**config.mk**
```make
export PLATFORM = ihp-sg13g2
export DESIGN_NAME = icache_array_ctrl
export DESIGN_NICKNAME = d
export VERILOG_FILES = /design/src/rtl/icache_pkg.sv /design/src/rtl/icache_victim_sel.sv /design/src/rtl/icache_array_ctrl.sv
export SDC_FILE = /design/constraint.sdc
export NUM_CORES = 1
export LEC_CHECK = 0
export BUFFER_PORTS_ARGS = -buffer_cell sg13g2_buf_1
export CAP_MARGIN = 10
export CORE_AREA = 20 20 190 193
export DETAILED_ROUTE_END_ITERATION = 10
export DIE_AREA = 0 0 210 213
export PLACE_DENSITY_LB_ADDON = 0.12
export SETUP_SLACK_MARGIN = 0.2
export SYNTH_ARGS = -nofsm -noshare
export SYNTH_HDL_FRONTEND = slang
export SYNTH_SLANG_ARGS = --single-unit
```
**constraint.sdc**
```tcl
create_clock -name clk -period 2.69 [get_ports clk]
set_input_delay 0.538 -clock clk [delete_from_list [all_inputs] [get_ports clk]]
set_output_delay 0.538 -clock clk [all_outputs]
set_load 0.02 [all_outputs]
```
**src/rtl/icache_pkg.sv**
```systemverilog
// rtl/icache_pkg.sv - controller state encoding and entry/address field helpers
package icache_pkg;

   typedef enum logic [2:0] {IDLE, LOOKUP, MISS_REQ, MISS_WAIT, FLUSH} state_t;

   // Way entry layout is {valid, tag, data} with valid in the MSB
   function automatic int entry_w(input int tag_w, input int gen_w);
      return 1 + tag_w + gen_w;
   endfunction

   function automatic int entry_tag_lsb(input int gen_w);
      return gen_w;
   endfunction

   function automatic int entry_valid_bit(input int tag_w, input int gen_w);
      return tag_w + gen_w;
   endfunction

   function automatic int addr_tag_lsb(input int off_w, input int set_d);
      return off_w + set_d;
   endfunction

endpackage

```
**src/rtl/icache_victim_sel.sv**
```systemverilog
// rtl/icache_victim_sel.sv - one-hot victim way: lowest invalid way, else round-robin pointer
module icache_victim_sel
   import icache_pkg::*;
#(
   parameter int NUM_WAY   = 2,
   parameter int WAY_DEPTH = 1
) (
   input  logic                 clk,
   input  logic                 rst_n,
   input  logic [NUM_WAY-1:0]   valid_vec,
   input  logic                 advance,
   output logic [NUM_WAY-1:0]   victim_oh
);

   logic [WAY_DEPTH-1:0] rr_ptr;
   logic                 found;

   always_comb begin
      victim_oh = '0;
      found     = 1'b0;
      for (int k = 0; k < NUM_WAY; k++) begin
         if (!valid_vec[k] && !found) begin
            victim_oh[k] = 1'b1;
            found        = 1'b1;
         end
      end
      if (!found)
         victim_oh = NUM_WAY'(1) << rr_ptr;
   end

   always_ff @(posedge clk or negedge rst_n) begin
      if (!rst_n)
         rr_ptr <= '0;
      else if (advance)
         rr_ptr <= (rr_ptr == WAY_DEPTH'(NUM_WAY - 1)) ? '0 : rr_ptr + 1'b1;
   end

endmodule

```
**src/rtl/icache_array_ctrl.sv**
```systemverilog
// rtl/icache_array_ctrl.sv - icache lookup, refill and flush controller for the set-associative array
// ICACHE_CTRL_PERF_CNT_EN adds hit/miss performance counters (outputs read 0 otherwise)
module icache_array_ctrl
   import icache_pkg::*;
#(
   parameter int GEN_WIDTH    = 64,
   parameter int TAG_WIDTH    = 20,
   parameter int NUM_SET      = 32,
   parameter int NUM_WAY      = 2,
   parameter int SET_DEPTH    = 5,
   parameter int WAY_DEPTH    = 1,
   parameter int ADDR_WIDTH   = 32,
   parameter int OFFSET_WIDTH = 3,
   localparam int ENTRY_W     = entry_w(TAG_WIDTH, GEN_WIDTH)
) (
   input  logic                          clk,
   input  logic                          rst_n,
   input  logic                          core_req_valid_i,
   output logic                          core_req_ready_o,
   input  logic [ADDR_WIDTH-1:0]         core_req_addr_i,
   output logic                          core_rsp_valid_o,
   output logic [GEN_WIDTH-1:0]          core_rsp_data_o,
   output logic                          core_rsp_hit_o,
   output logic                          mem_req_valid_o,
   input  logic                          mem_req_ready_i,
   output logic [ADDR_WIDTH-1:0]         mem_req_addr_o,
   input  logic                          mem_rsp_valid_i,
   input  logic [GEN_WIDTH-1:0]          mem_rsp_data_i,
   input  logic                          flush_i,
   output logic                          flush_busy_o,
   output logic                          r_req_valid_o,
   output logic [SET_DEPTH-1:0]          r_req_setid_o,
   input  logic [NUM_WAY*ENTRY_W-1:0]    r_resp_data_i,
   output logic                          w_req_valid_o,
   output logic [SET_DEPTH-1:0]          w_req_setid_o,
   output logic [NUM_WAY-1:0]            w_req_waymask_o,
   output logic [NUM_WAY*ENTRY_W-1:0]    w_req_data_o,
   output logic [31:0]                   hit_cnt_o,
   output logic [31:0]                   miss_cnt_o
);

   localparam int TAG_LSB   = addr_tag_lsb(OFFSET_WIDTH, SET_DEPTH);
   localparam int VALID_BIT = entry_valid_bit(TAG_WIDTH, GEN_WIDTH);
   localparam int ETAG_LSB  = entry_tag_lsb(GEN_WIDTH);
   localparam logic [ADDR_WIDTH-1:0] OFFSET_MASK = ADDR_WIDTH'((1 << OFFSET_WIDTH) - 1);

   state_t                state;
   logic                  active;
   logic                  flush_pend;
   logic                  accept;
   logic                  hit;
   logic                  lookup_hit;
   logic                  miss_done;
   logic [ADDR_WIDTH-1:0] addr_q;
   logic [SET_DEPTH-1:0]  set_cnt;
   logic [SET_DEPTH-1:0]  lat_set;
   logic [TAG_WIDTH-1:0]  lat_tag;
   logic [NUM_WAY-1:0]    way_valid;
   logic [NUM_WAY-1:0]    victim_oh;
   logic [NUM_WAY-1:0]    victim_q;
   logic [ENTRY_W-1:0]    ent;
   logic [GEN_WIDTH-1:0]  hit_data;

   assign lat_set = addr_q[OFFSET_WIDTH +: SET_DEPTH];
   assign lat_tag = addr_q[TAG_LSB +: TAG_WIDTH];

   // Walk ways from the top down so the lowest matching way is the one left standing
   always_comb begin
      way_valid = '0;
      hit       = 1'b0;
      hit_data  = '0;
      ent       = '0;
      for (int k = NUM_WAY - 1; k >= 0; k--) begin
         ent          = r_resp_data_i[ENTRY_W*k +: ENTRY_W];
         way_valid[k] = ent[VALID_BIT];
         if (ent[VALID_BIT] && (ent[ETAG_LSB +: TAG_WIDTH] == lat_tag)) begin
            hit      = 1'b1;
            hit_data = ent[GEN_WIDTH-1:0];
         end
      end
   end

   // active keeps ready low while reset is asserted and for the first cycle after it
   assign core_req_ready_o = active && (state == IDLE) && !flush_pend && !flush_i;
   assign accept           = core_req_valid_i && core_req_ready_o;
   assign r_req_valid_o    = accept;
   assign r_req_setid_o    = accept ? core_req_addr_i[OFFSET_WIDTH +: SET_DEPTH] : '0;
   assign lookup_hit       = (state == LOOKUP) && hit;
   assign miss_done        = (state == MISS_WAIT) && mem_rsp_valid_i;
   assign core_rsp_valid_o = lookup_hit || miss_done;
   assign core_rsp_hit_o   = lookup_hit;
   assign core_rsp_data_o  = lookup_hit ? hit_data : (miss_done ? mem_rsp_data_i : '0);
   assign mem_req_valid_o  = (state == MISS_REQ);
   assign mem_req_addr_o   = addr_q & ~OFFSET_MASK;
   assign flush_busy_o     = flush_pend || (state == FLUSH);

   always_comb begin
      w_req_valid_o   = 1'b0;
      w_req_setid_o   = '0;
      w_req_waymask_o = '0;
      w_req_data_o    = '0;
      if (state == FLUSH) begin
         w_req_valid_o   = 1'b1;
         w_req_setid_o   = set_cnt;
         w_req_waymask_o = '1;
      end else if (miss_done) begin
         w_req_valid_o   = 1'b1;
         w_req_setid_o   = lat_set;
         w_req_waymask_o = victim_q;
         w_req_data_o    = {NUM_WAY{{1'b1, lat_tag, mem_rsp_data_i}}};
      end
   end

   icache_victim_sel #(
      .NUM_WAY   (NUM_WAY),
      .WAY_DEPTH (WAY_DEPTH)
   ) u_victim_sel (
      .clk       (clk),
      .rst_n     (rst_n),
      .valid_vec (way_valid),
      .advance   (miss_done),
      .victim_oh (victim_oh)
   );

   always_ff @(posedge clk or negedge rst_n) begin
      if (!rst_n) begin
         state      <= IDLE;
         active     <= 1'b0;
         flush_pend <= 1'b0;
         addr_q     <= '0;
         set_cnt    <= '0;
         victim_q   <= '0;
      end else begin
         active <= 1'b1;
         if (flush_i && (state != IDLE))
            flush_pend <= 1'b1;
         case (state)
            IDLE: begin
               if (flush_pend || flush_i) begin
                  state   <= FLUSH;
                  set_cnt <= '0;
               end else if (accept) begin
                  addr_q <= core_req_addr_i;
                  state  <= LOOKUP;
               end
            end
            LOOKUP: begin
               victim_q <= victim_oh;
               state    <= hit ? IDLE : MISS_REQ;
            end
            MISS_REQ: begin
               if (mem_req_ready_i)
                  state <= MISS_WAIT;
            end
            MISS_WAIT: begin
               if (mem_rsp_valid_i)
                  state <= IDLE;
            end
            FLUSH: begin
               set_cnt <= set_cnt + 1'b1;
               if (set_cnt == SET_DEPTH'(NUM_SET - 1)) begin
                  state      <= IDLE;
                  flush_pend <= flush_i;
               end
            end
            default: state <= IDLE;
         endcase
      end
   end

`ifdef ICACHE_CTRL_PERF_CNT_EN
   logic [31:0] hit_cnt_q;
   logic [31:0] miss_cnt_q;

   always_ff @(posedge clk or negedge rst_n) begin
      if (!rst_n) begin
         hit_cnt_q  <= '0;
         miss_cnt_q <= '0;
      end else if (state == LOOKUP) begin
         if (hit)
            hit_cnt_q <= hit_cnt_q + 32'd1;
         else
            miss_cnt_q <= miss_cnt_q + 32'd1;
      end
   end

   assign hit_cnt_o  = hit_cnt_q;
   assign miss_cnt_o = miss_cnt_q;
`else
   assign hit_cnt_o  = '0;
   assign miss_cnt_o = '0;
`endif

endmodule

```
-- Word-level counts from Yosys, hierarchy flattened
Index checks and enable logic that the tools add are counted.
- reduce and logical (&&, ||, !) cells: 22
- mux-type cells: 32
- equality and inequality tests: 12
- $add $sub $neg: 2
- bitwise gates (word level): 1
- shift operators: 1
- operators by type and width (cell ; number):
    $mux W170 ; 2
    $mux W64 ; 4
    $eq A20 B20 Y1 ; 2
    $mux W5 ; 4
    $mux W3 ; 5
    $pmux W3 S5 ; 1
    $mux W1 ; 11
    $logic_and A1 B1 Y1 ; 10
    $pmux W5 S2 ; 1
    $mux W2 ; 4
    $eq A3 B2 Y1 const B ; 2
    $ne A2 B1 Y1 const B ; 3
    $add A5 B1 Y5 const B ; 1
    $eq A5 B5 Y1 const B ; 1
    $reduce_and A4 Y1 ; 1
    $eq A3 B1 Y1 const B ; 1
    $eq A3 B3 Y1 const B ; 1
    $logic_not A1 Y1 ; 3
    $logic_not A3 Y1 ; 1
    $logic_or A1 B1 Y1 ; 3
    $ne A3 B2 Y1 const B ; 1
    $reduce_and A3 Y1 ; 1
    $reduce_bool A3 Y1 ; 1
    $ne A2 B2 Y1 const B ; 1
    5 further kinds ; 5
- output and inout bits: 349
- input bits: 272
- register bits: 45
- word-level logic and storage cells: 77

-- Logic depth before layout (Yosys ltp)
Gate-level depths: netlist of run 1.
- word-level depth: 8
- mapped depth: 9
- mapped depth without buffers: 6

-- Cells and area by module
From an unflattened synthesis of run 1, not the netlist that was laid out.
- cells, all modules: 852
- area, all modules: 9705.0 sq um
- by module, submodules not included (module ; times used ; area an instance (sq um) ; seq. area each (sq um) ; cells each):
    icache_array_ctrl ; 1 ; 9616.1 ; 2008.5 ; 847
    icache_victim_sel ; 1 ; 88.9 ; 49.0 ; 5

-- Worst setup path after synthesis of run 1
Ideal clock, no wire load.
- path type: input to output
- start: input r_resp_data_i[76]
- end: output core_rsp_data_o[10]
- arrival time: 1.568 ns
- stages: 8
- slack: 0.584 ns
- cell sequence: xor2_1 nor4_2 nand4_1 nor4_2 buf_8 buf_16 a21oi_2 o21ai_1
- cells in the longest elaborated chain, start to end: 5
- elaborated cells on any way between the ends: 6
- those cells by class: 1 x eq/ne; 3 x mux; 2 x reduce/logical
- ends and longest elaborated chain (what ; RTL line ; text):
    start, declared ; icache_array_ctrl.sv:33 ; input logic [NUM_WAY*ENTRY_W-1:0] r_resp_data_i,
    $eq A20 B20 Y1 (*) ; icache_array_ctrl.sv:76 ; if (ent[VALID_BIT] && (ent[ETAG_LSB +: TAG_WIDTH] == lat_tag)) begin
    $logic_and A1 B1 Y1 (*) ; icache_array_ctrl.sv:76 ;
    $mux W1 ; icache_array_ctrl.sv:76 ;
    $logic_and A1 B1 Y1 ; icache_array_ctrl.sv:88 ; assign lookup_hit = (state == LOOKUP) && hit;
    $mux W64 (*) ; icache_array_ctrl.sv:92 ; assign core_rsp_data_o = lookup_hit ? hit_data : (miss_done ? mem_rsp_data_i : '0);
    end, declared ; icache_array_ctrl.sv:22 ; output logic [GEN_WIDTH-1:0] core_rsp_data_o,
Every way passes the cells marked *; elsewhere a longest branch is shown, timed or not.

-- Worst setup path in the final report of run 1
- start: input r_resp_data_i[76]
- end: output core_rsp_data_o[16]
The elaborated chain is that of the path after synthesis.

==> summary.md, run 1 <==
| Metric | Value |
|---|---|
| Worst Path Required | `2.15 ns` |
| DRT Pass-1 Iters | `4` |
| Max IR drop VDD | `1.51 mV` |
| HP Class | `flop to flop` |
| Root buffer cell | `buf_8` |
| Synth Register Bits | `42` |
| DR WL/cell | `33.9 µm` |
| Distinct cells, synth | `33` |
| Status | `finished clean` |
| DRT Metal2 WL | `19800 µm` |
| Post-DRT Antenna Nets | `0` |
| Port bufs | `550` |
| Final setup viols | `0` |
| Worst hold slack | `0.283 ns` |
| Grt ovf | `0` |
| WP depth | `12` |
| Metal4 routed WL | `918 µm` |
| Fmax | `413 MHz` |
| Syn_area_per_cell | `12.6 µm²` |
| Final Cycle Share | `0.900` |
| Fill count | `1936` |
| Largest net degree at the start of global routing | `9` |
| Die width | `210 µm` |
| First-pass GRT wire length | `54300 µm` |
| Sequential area share after synthesis | `0.243` |
| Prevailing post-synth register cell | `dfrbpq_1` |
| Area delta synth->final | `48.6%` |
| Mapped Area | `8480 µm²` |
| Slew Viols, Final | `0` |
| Max clock buf depth | `2` |
| Drt total wl | `40100 µm` |
| Nets | `1452` |
| WS Path Type | `input pin to output port` |
| Most frequent cells in the layout | `buf_1, and2_1, inv_1` |
| Clk Latency, worst-skew pair | `0.17 ns` |
| Initial antenna violation count | `0` |
| Worst-margin pin slew | `0.260 ns` |
| Max-fanout violation count | `0` |
| RSZ-0062 raised after global routing | `true` |
| CTS tree | `built` |
| Skew final | `0.00187 ns` |
| Fin. Hold Viols | `0` |
| Vias in the first global route | `6140` |
| Dpl cells | `1164` |
| Max-Cap Viols | `0` |
| N_diodes | `0` |
| WP data arrival | `1.88 ns` |
| Tmin final | `2.42 ns` |
| Total CTS buffers | `9` |
| Initial DRC Count | `230` |
| CP most frequent cell | `buf_8` |
| CTS Hold Bufs | `0` |
| Die H | `213 µm` |
| PwrDens | `165 nW/µm²` |
| Drc violations | `0` |
| Initial core utilization | `0.294` |
| Pre-CTS setup slack | `0.0781 ns` |
| Metal3 wire length | `19200 µm` |
| Type of origin of the critical path | `input pin` |
| Core area | `28800 µm²` |
| Hold Path Depth | `1` |
| Max stage delay on crit path | `0.19 ns` |
| Worst reg2reg path depth | `8` |
| Leakage power | `1070 nW` |
| Buf/Inv on CP | `6` |
| Fin Setup TNS | `0 ns` |
| Critical path peak fanout | `8` |
| Crit path max-delay family | `buffers and inverters` |
| IO Pins | `621` |
| Fin cells | `1184` |
| Synth Instances | `674` |
| Vias post-DR | `5775` |
| Most common cell after layout, fill and taps aside | `buf_1` |
| Num tapcells | `0` |
| Nature of the critical path endpoint | `output port` |
| Crit-path cells | `buf_1 -> xor2_1 -> nor4_2 -> nand4_1 -> buf_2 -> nor4_2 -> buf_8 -> buf_8 -> buf_8 -> a21oi_2 -> o21ai_1 -> buf_2` |
| Global Route Usage Sum | `0.114` |
| Row Count | `45` |
| Fin worst setup slack | `0.268 ns` |
| Worst slew margin | `0.896` |
| GPL Wtd Cong | `0.753` |
| Share of layout cells above drive strength 1 | `0.148` |
| H-Tree Level Count | `3` |
| Clock Sink Count | `42` |
| DIE AREA | `44700 µm²` |
| HPWL after DPL | `36500 µm` |
| Ys Warns | `1` |
| Avg Vias per Cell | `4.88` |
| CTS clk-pin slew, worst paths | `0.03 ns` |
| Slowest-stage cell, CP | `nor4_2` |
layer usage:
layer,global-route usage,part of all wire
Metal2,0.265,0.49
Metal3,0.192,0.48
Metal4,0.00392,0.023
Metal5,0.00217,0.0052
Yosys cell counts, drive strengths merged, types with 2 or more instances:
library cell / count / share of area
a21o: 9 / 0.013
a21oi: 70 / 0.11
a22oi: 6 / 0.0077
and2: 91 / 0.097
buf: 183 / 0.21
dfrbpq: 42 / 0.24
inv: 76 / 0.049
mux2: 25 / 0.054
nand2: 10 / 0.0086
nand2b: 4 / 0.0043
nand3: 5 / 0.0054
nand4: 4 / 0.0051
nor2: 14 / 0.012
nor2b: 2 / 0.0021
nor3: 4 / 0.0043
nor4: 8 / 0.015
o21ai: 69 / 0.074
or2: 2 / 0.0021
xnor2: 18 / 0.031
xor2: 26 / 0.045
state kept, by name, indices dropped and copies added, names as in the netlist:
register / flops
addr_q: 29
set_cnt: 5
state: 3
victim_q: 2
active: 1
flush_pend: 1
u_victim_sel.rr_ptr: 1
repair_timing:
item / in CTS / in global routing
pin swaps: 4 / 22
endpoints found under the setup margin: 59 / 64
resized for setup: 26 / 94
setup buffers: 2 / 3
final cells by class:
cell class,instances,area [µm²],share of cell area
clock inverters,6,32.7,0.00259
clock buffers,9,212,0.0169
flip-flops and latches,42,2060,0.163
multi-input cells,371,4260,0.339
repair buffers,612,5120,0.407
tie cells,68,494,0.0392
inverters,76,414,0.0328
worst paths after layout:
path / from / end / slack, ns
worst max-delay path: r_resp_data_i[76] / core_rsp_data_o[16] / 0.27
worst min-delay path: u_victim_sel.rr_ptr / u_victim_sel.rr_ptr / 0.28
worst max register to register: state[1] / addr_q[20] / 0.96
worst min register to register: u_victim_sel.rr_ptr / u_victim_sel.rr_ptr / 0.28
max in group asynchronous: rst_n / addr_q[17] / 1.56
min in group asynchronous: rst_n / addr_q[5] / 0.58
where the power goes:
| group | internal [mW] | total (mW) | switching (mW) |
|---|---|---|---|
| Combinational | 0.239 | 0.644 | 0.405 |
| Sequential | 0.960 | 1.02 | 0.0569 |
| Clock | 0.252 | 0.421 | 0.168 |
| Total | 1.45 | 2.08 | 0.630 |
worst reg2reg max path, stage delays in order, from the launching register on:
cell and delay, ns:
dfrbpq_1 0.21, or2_1 0.16, nor4_2 0.22, nand3_1 0.13
buf_1 0.14, inv_1 0.15, buf_1 0.17, buf_1 0.22
mux2_2 0.22
metrics by stage:
stage,instance area [µm²],util,power [mW]
global route,12600,0.437,2.19
CTS,12000,0.417,2.08
floorplan,8960,-,1.42
finish,12600,0.437,2.08
global placement,11700,0.406,1.66
detailed placement,11700,0.406,1.66
logic make-up (layout without fill, tap and decap cells):
group	Yosys count	count (layout)	synth area share
XOR/XNOR	44	44	0.0753
multiplexers	25	25	0.0537
other	2	68	0.00171
flip-flops	42	42	0.243
buffers and inverters	259	703	0.255
AND/OR/NAND/NOR	147	147	0.162
AO/OA/AOI/OAI	155	155	0.210
No activity file was read; power rests on OpenSTA's default activity.
==> run 2, diff against run 1 <==
- GPL_TIMING_DRIVEN: unset -> 0
==> run 2 against run 1 <==
  * Clock power hardly changed
  * Flip-flop and latch count stayed put
  * Utilization grew 5.9 points
  * Sequential power is essentially flat
  * Sequential share of layout area is 1.9 points lower
  * Largest power group unchanged
  * Non-clock buffer count is 169 higher
  * Setup slack got worse by 0.037 ns
  * Critical endpoint is now core_rsp_data_o[9]
  * Clock skew is essentially flat
  * Power grew 3.3%
==> summary.md, run 2 (synthesis gave the netlist of run 1 again) <==
| Metric | Value |
|---|---|
| Status | `finished clean` |
| Hold Path Depth | `1` |
| CTS Hold Bufs | `0` |
| Worst slew margin | `0.886` |
| Initial DRC Count | `359` |
| Post-DRT Antenna Nets | `0` |
| Area delta synth->final | `68.7%` |
| Type of origin of the critical path | `input pin` |
| HP Class | `flop to flop` |
| Avg Vias per Cell | `4.85` |
| Int Pwr | `1.50 mW` |
| Global Route Usage Sum | `0.124` |
| CTS tree | `built` |
| IO Pins | `621` |
| GPL Wtd Cong | `0.765` |
| Vias in the first global route | `6601` |
| Grt ovf | `0` |
| Placed Area | `13200 µm²` |
| Most frequent cells in the layout | `buf_1, and2_1, inv_1` |
| Fin worst setup slack | `0.231 ns` |
| Vias post-DR | `6563` |
| Port bufs | `550` |
| Largest net degree at the start of global routing | `9` |
| Drc violations | `0` |
| Max-Cap Viols | `0` |
| Final setup viols | `0` |
| H-Tree Level Count | `3` |
| Metal3 wire length | `20100 µm` |
| Fin Setup TNS | `0 ns` |
| WP data arrival | `1.92 ns` |
| Seq pwr share | `0.469` |
| Share of layout cells above drive strength 1 | `0.139` |
| DIE AREA | `44700 µm²` |
| Die width | `210 µm` |
| RSZ-0062 raised after global routing | `true` |
| Fin area | `14300 µm²` |
| Reg2reg end | `addr_q[12]` |
| Num tapcells | `0` |
| DRT Pass-1 Iters | `4` |
| Net Sw Power | `652 µW` |
| Hold Startpoint | `u_victim_sel.rr_ptr` |
| Fin. Hold Viols | `0` |
| Slew Viols, Final | `0` |
| Worst Path Required | `2.15 ns` |
| Max reg flops | `29` |
| Switch share | `0.303` |
| Total CTS buffers | `9` |
| PwrDens | `150 nW/µm²` |
| Biggest register | `addr_q` |
| WS Path Type | `input pin to output port` |
| N_diodes | `0` |
| Row Count | `45` |
| CTS clk-pin slew, worst paths | `0.03 ns` |
| Final Cycle Share | `0.914` |
| HPWL after DPL | `39300 µm` |
| First-pass GRT wire length | `59100 µm` |
| Max-fanout violation count | `0` |
| Drt total wl | `43400 µm` |
| Critical path peak fanout | `8` |
| Largest regs | `addr_q x29, set_cnt x5, state x3` |
| Nature of the critical path endpoint | `output port` |
| Core area | `28800 µm²` |
| Hold path endpoint | `u_victim_sel.rr_ptr` |
| Tmin final | `2.46 ns` |
| Worst-margin pin slew | `0.286 ns` |
| Leakage power | `985 nW` |
| Skew final | `0.00215 ns` |
| Initial core utilization | `0.294` |
| Clk Latency, worst-skew pair | `0.17 ns` |
| Final Core Density | `0.496` |
| Fmax | `407 MHz` |
| Pre-CTS setup slack | `-0.630 ns` |
| Die H | `213 µm` |
| Worst reg2reg path depth | `8` |
| Max clock buf depth | `2` |
| DR WL/cell | `32.1 µm` |
| Max IR drop VDD | `3.81 mV` |
| Reg-to-reg startpoint | `state[1]` |
| Reg2Reg Setup Slack | `1.09 ns` |
| Most common cell after layout, fill and taps aside | `buf_1` |
| Clock Sink Count | `42` |
| Top Metal Used | `Metal5` |
| Metal4 routed WL | `1240 µm` |
| Root buffer cell | `buf_8` |
| Nets | `1621` |
| Clk pwr share | `0.197` |
| Comb pwr share | `0.335` |
| DRT Metal2 WL | `21900 µm` |
| Initial antenna violation count | `0` |
## run 2: cell types whose count changed in the layout (fill, tap and decap cells not counted), moves of 2 or more
cell | before | now
buf_2 | 69 | 66
nor4_1 | 4 | 2
buf_4 | 6 | 10
buf_16 | 7 | 19
buf_1 | 515 | 672
nor4_2 | 4 | 6
## run 2: how the worst max path moves through the flow
stage	from	end	slack, ns	cells after the start
finish	r_resp_data_i[76]	core_rsp_data_o[9]	0.23	14
global placement	r_resp_data_i[76]	core_rsp_data_o[29]	0.18	10
CTS	mem_rsp_valid_i	w_req_data_o[156]	0.21	12
global route	r_resp_data_i[76]	core_rsp_data_o[26]	0.12	14
detailed placement	r_resp_data_i[77]	core_rsp_data_o[11]	-0.63	12
floorplan	r_resp_data_i[76]	core_rsp_data_o[10]	0.58	8
## run 2: final cells by class
cell class              instances  area (µm²)
fillers                      1844       14500
clock buffers                   9         212
inverters                      76         414
tie cells                      68         494
repair buffers                598        5020
multi-input cells             371        4280
plain buffers                 183        1790
flip-flops and latches         42        2060
clock inverters                 6        32.7
## run 2: power groups by stage
| stage | Combinational, mW | Sequential, mW | Clock [mW] |
|---|---|---|---|
| 3_3_place_gp | 0.680 | 1.02 | 0 |
| 4_1_cts | 0.702 | 1.01 | 0.432 |
| 2_1_floorplan | 0.406 | 1.01 | 0 |
| 5_1_grt | 0.794 | 1.01 | 0.457 |
| 3_5_place_dp | 0.691 | 1.02 | 0 |
| 6_report | 0.720 | 1.01 | 0.423 |
## run 2: repair_timing
action / CTS / global route
gates cloned: 0 / 0
gates resized for setup: 92 / 40
endpoints found under the setup margin: 132 / 94
setup buffers: 7 / 7
pin swaps: 6 / 10
## run 2: per-layer routing
layer   vias up  global-route usage
Metal1     3335                   -
Metal2     3046               0.296
Metal3      172               0.203
Metal4       10             0.00281
Metal5        -             0.00225
## run 2: worst max-delay path: stages
cell	delay (ns)
buf_16	0.06
xor2_1	0.10
nor4_2	0.18
nand4_1	0.12
buf_2	0.13
buf_8	0.08
nor3_2	0.09
or4_1	0.13
buf_8	0.08
buf_16	0.08
buf_16	0.07
buf_16	0.07
o21ai_1	0.07
buf_2	0.13
## run 2: per-stage QoR
step                      hold slack, ns  power, mW  instances
after floorplan                    0.257       1.42        740
after global placement             0.268       1.70       1290
after detailed placement           0.271       1.71       1324
after CTS                          0.278       2.14       1346
after global routing               0.286       2.27       1353
final                              0.278       2.15       1353
==> run 3, diff against run 2 <==
- ABC_AREA: unset -> 1
- CORE_AREA: 20 20 190 193 -> 20 20 193 196
- DIE_AREA: 0 0 210 213 -> 0 0 213 216
==> run 3 against run 2 <==
  * Register-to-register slack improved by 0.08 ns
  * Via count grew 26%
  * Maximum frequency up 3.9%
  * Highest routed layer unchanged
  * Sequential share of layout area down 1.2 points
  * Cell area grew 9.1%
  * Largest cell class unchanged
  * Wire length grew 17%
  * Setup slack better by 0.092 ns
  * Sequential power shrank 9%
  * First-iteration DRC count increased by 25%
  * Synthesized area up 17%
  * Die area up 2.9%
  * Critical path type unchanged
  * Clock-buffer cell count did not move
==> summary.md, run 3 <==
| Metric | Value |
|---|---|
| Status | `finished clean` |
| Leakage power | `922 nW` |
| GPL Wtd Cong | `0.717` |
| RSZ-0062 raised after global routing | `true` |
| Grt ovf | `0` |
| Largest cells by area after synthesis | `nand2_1, dfrbpq_1, buf_1` |
| Largest net degree at the start of global routing | `9` |
| Distinct cells, synth | `28` |
| Mapped Area | `9890 µm²` |
| Vias in the first global route | `8236` |
| Die width | `213 µm` |
| Num tapcells | `0` |
| Initial DRC Count | `448` |
| Int Pwr | `1.46 mW` |
| Switch share | `0.343` |
| Fin. Hold Viols | `0` |
| Yosys top cell area share | `0.294` |
| FF+latch area | `2060 µm²` |
| Final setup viols | `0` |
| Final Total Pwr | `2.23 mW` |
| CTS Hold Bufs | `0` |
| Core area | `29400 µm²` |
| CP most frequent cell | `buf_8` |
| H-Tree Level Count | `3` |
| Drc violations | `0` |
| Max IR drop VDD | `7.25 mV` |
| Avg Vias per Cell | `4.80` |
| Post-synth top cells | `nand2_1, buf_1, inv_1, nor2_1, nand3_1` |
| Synth Instances | `1041` |
| N_diodes | `0` |
| Crit-path cells | `buf_1 -> xnor2_1 -> nand3_1 -> nor2_2 -> nand3_1 -> a21oi_2 -> buf_8 -> buf_8 -> buf_8 -> buf_8 -> nand2_1 -> nand2_1 -> buf_1` |
| Largest area contributor in the netlist | `nand2_1` |
| Net Sw Power | `763 µW` |
| Max reg flops | `29` |
| Type of origin of the critical path | `input pin` |
| IO Pins | `621` |
| CTS tree | `built` |
| WP data arrival | `1.83 ns` |
| Syn_area_per_cell | `9.50 µm²` |
| Largest regs | `addr_q x29, set_cnt x5, state x3` |
| Share of layout cells above drive strength 1 | `0.0921` |
| HPWL after DPL | `46300 µm` |
| Slowest-stage cell, CP | `nand3_1` |
| Nets | `1995` |
| Clock Sink Count | `42` |
| Nature of the critical path endpoint | `output port` |
| Synth Register Bits | `42` |
| Fill count | `1939` |
| Clk pwr share | `0.194` |
| First-pass GRT wire length | `69500 µm` |
| Post-DRT Antenna Nets | `0` |
| Root buffer cell | `buf_8` |
| Row Count | `45` |
| WS Path Type | `input pin to output port` |
| DIE AREA | `46000 µm²` |
| Skew final | `0.00604 ns` |
| Multi-input logic area | `5530 µm²` |
| Most common cell after layout, fill and taps aside | `buf_1` |
| Vias post-DR | `8295` |
| Clk Latency, worst-skew pair | `0.18 ns` |
| Fmax | `422 MHz` |
| Worst Path Required | `2.15 ns` |
| Area delta synth->final | `57.8%` |
| DRT Pass-1 Iters | `5` |
| PwrDens | `143 nW/µm²` |
| Max-Cap Viols | `0` |
| Slew Viols, Final | `0` |
| Max stage delay on crit path | `0.16 ns` |
| Critical path peak fanout | `8` |
| Prevailing post-synth register cell | `dfrbpq_1` |
| Die H | `216 µm` |
| Final Cycle Share | `0.880` |
| Ys Warns | `1` |
| HP Class | `flop to flop` |
| Global Route Usage Sum | `0.140` |
| DR WL/cell | `29.5 µm` |
| Initial antenna violation count | `0` |
| Port bufs | `550` |
| Tmin final | `2.37 ns` |
| Initial core utilization | `0.336` |
| Most frequent cells in the layout | `buf_1, nand2_1, inv_1` |
| Worst slew margin | `0.884` |
| Sequential area share after synthesis | `0.208` |
| Worst-margin pin slew | `0.290 ns` |
| Max clock buf depth | `2` |
| CTS clk-pin slew, worst paths | `0.03 ns` |
| Max-fanout violation count | `0` |
| Count leader, synth | `nand2_1` |
| Drt total wl | `50900 µm` |
| Comb pwr share | `0.395` |
| Total CTS buffers | `9` |
| Biggest register | `addr_q` |
| Fin Setup TNS | `0 ns` |
| Seq pwr share | `0.411` |
==> run 3: cell count changes after synthesis, moves of 12 or more <==
cell / delta
a21oi_1: +22
a21oi_2: -59
and2_1: -90
buf_4: +12
inv_1: +37
mux2_1: -18
nand2_1: +390
nand3_1: +69
nor2_1: +70
o21ai_1: -47
xor2_1: -18
==> run 3: layout make-up <==
class,count,share of cell area
clock inverter,6,0.00209
sequential,42,0.132
multi-input combinational,675,0.354
inverter,121,0.0433
buffer,201,0.110
clock buffer,9,0.0136
timing repair buffer,605,0.313
tie,68,0.0316
==> run 3: worst paths after layout <==
path                       depth (start not counted)                from  slack, ns                  end
min in group asynchronous                          1               rst_n       0.62           addr_q[26]
max                                               13  r_resp_data_i[167]       0.32  core_rsp_data_o[32]
max reg2reg                                       11            state[1]       1.17           addr_q[18]
min reg2reg                                        2          flush_pend       0.29           flush_pend
max in group asynchronous                          4               rst_n       1.24           set_cnt[3]
min                                                2          flush_pend       0.29           flush_pend
==> run 3: kinds of logic after synthesis <==
logic type | Yosys count | synth area share
mux | 6 | 0.0110
compound gates | 61 | 0.0585
buf+inv | 322 | 0.239
flops | 42 | 0.208
other cells | 2 | 0.00147
simple gates | 589 | 0.453
xor+xnor | 19 | 0.0279
==> run 3: per-stage QoR <==
stage                     hold WS, ns   util  std cells  setup WS [ns]  area (µm²)
after floorplan                 0.270      -       1107          0.761       10400
after global placement          0.282  0.488       1657          0.321       14400
after detailed placement        0.292  0.501       1707         -0.144       14700
after CTS                       0.297  0.513       1723          0.207       15100
after global routing            0.316  0.531       1727          0.190       15600
final                           0.295  0.531       1727          0.323       15600
==> run 3: worst max-delay path: cells and delay by family <==
| family | cells | cell delay, ns |
|---|---|---|
| simple gates | 5 | 0.49 |
| compound gates | 1 | 0.14 |
| xor+xnor | 1 | 0.14 |
| buf+inv | 6 | 0.53 |
==> run 3: power groups by stage <==
stage               combinational [mW]  sequential [mW]  clock [mW]
CTS                              0.852            0.916       0.440
finish                           0.880            0.916       0.433
global placement                 0.824            0.924           0
floorplan                        0.500            0.919           0
detailed placement               0.844            0.923           0
global route                     0.968            0.920       0.460
==> run 3: layer usage <==
metal | vias up | wire [µm] | GRT usage
Metal2 | 3788 | 23900 | 0.314
Metal5 | - | 442 | 0.00341
Metal1 | 4305 | - | -
Metal4 | 24 | 1610 | 0.00709
Metal3 | 178 | 25000 | 0.242
==> run 3: what timing repair did <==
action	CTS	global route
setup buffers	1	4
setup endpoints to repair	63	94
resized for setup	49	95
pin swaps	4	9
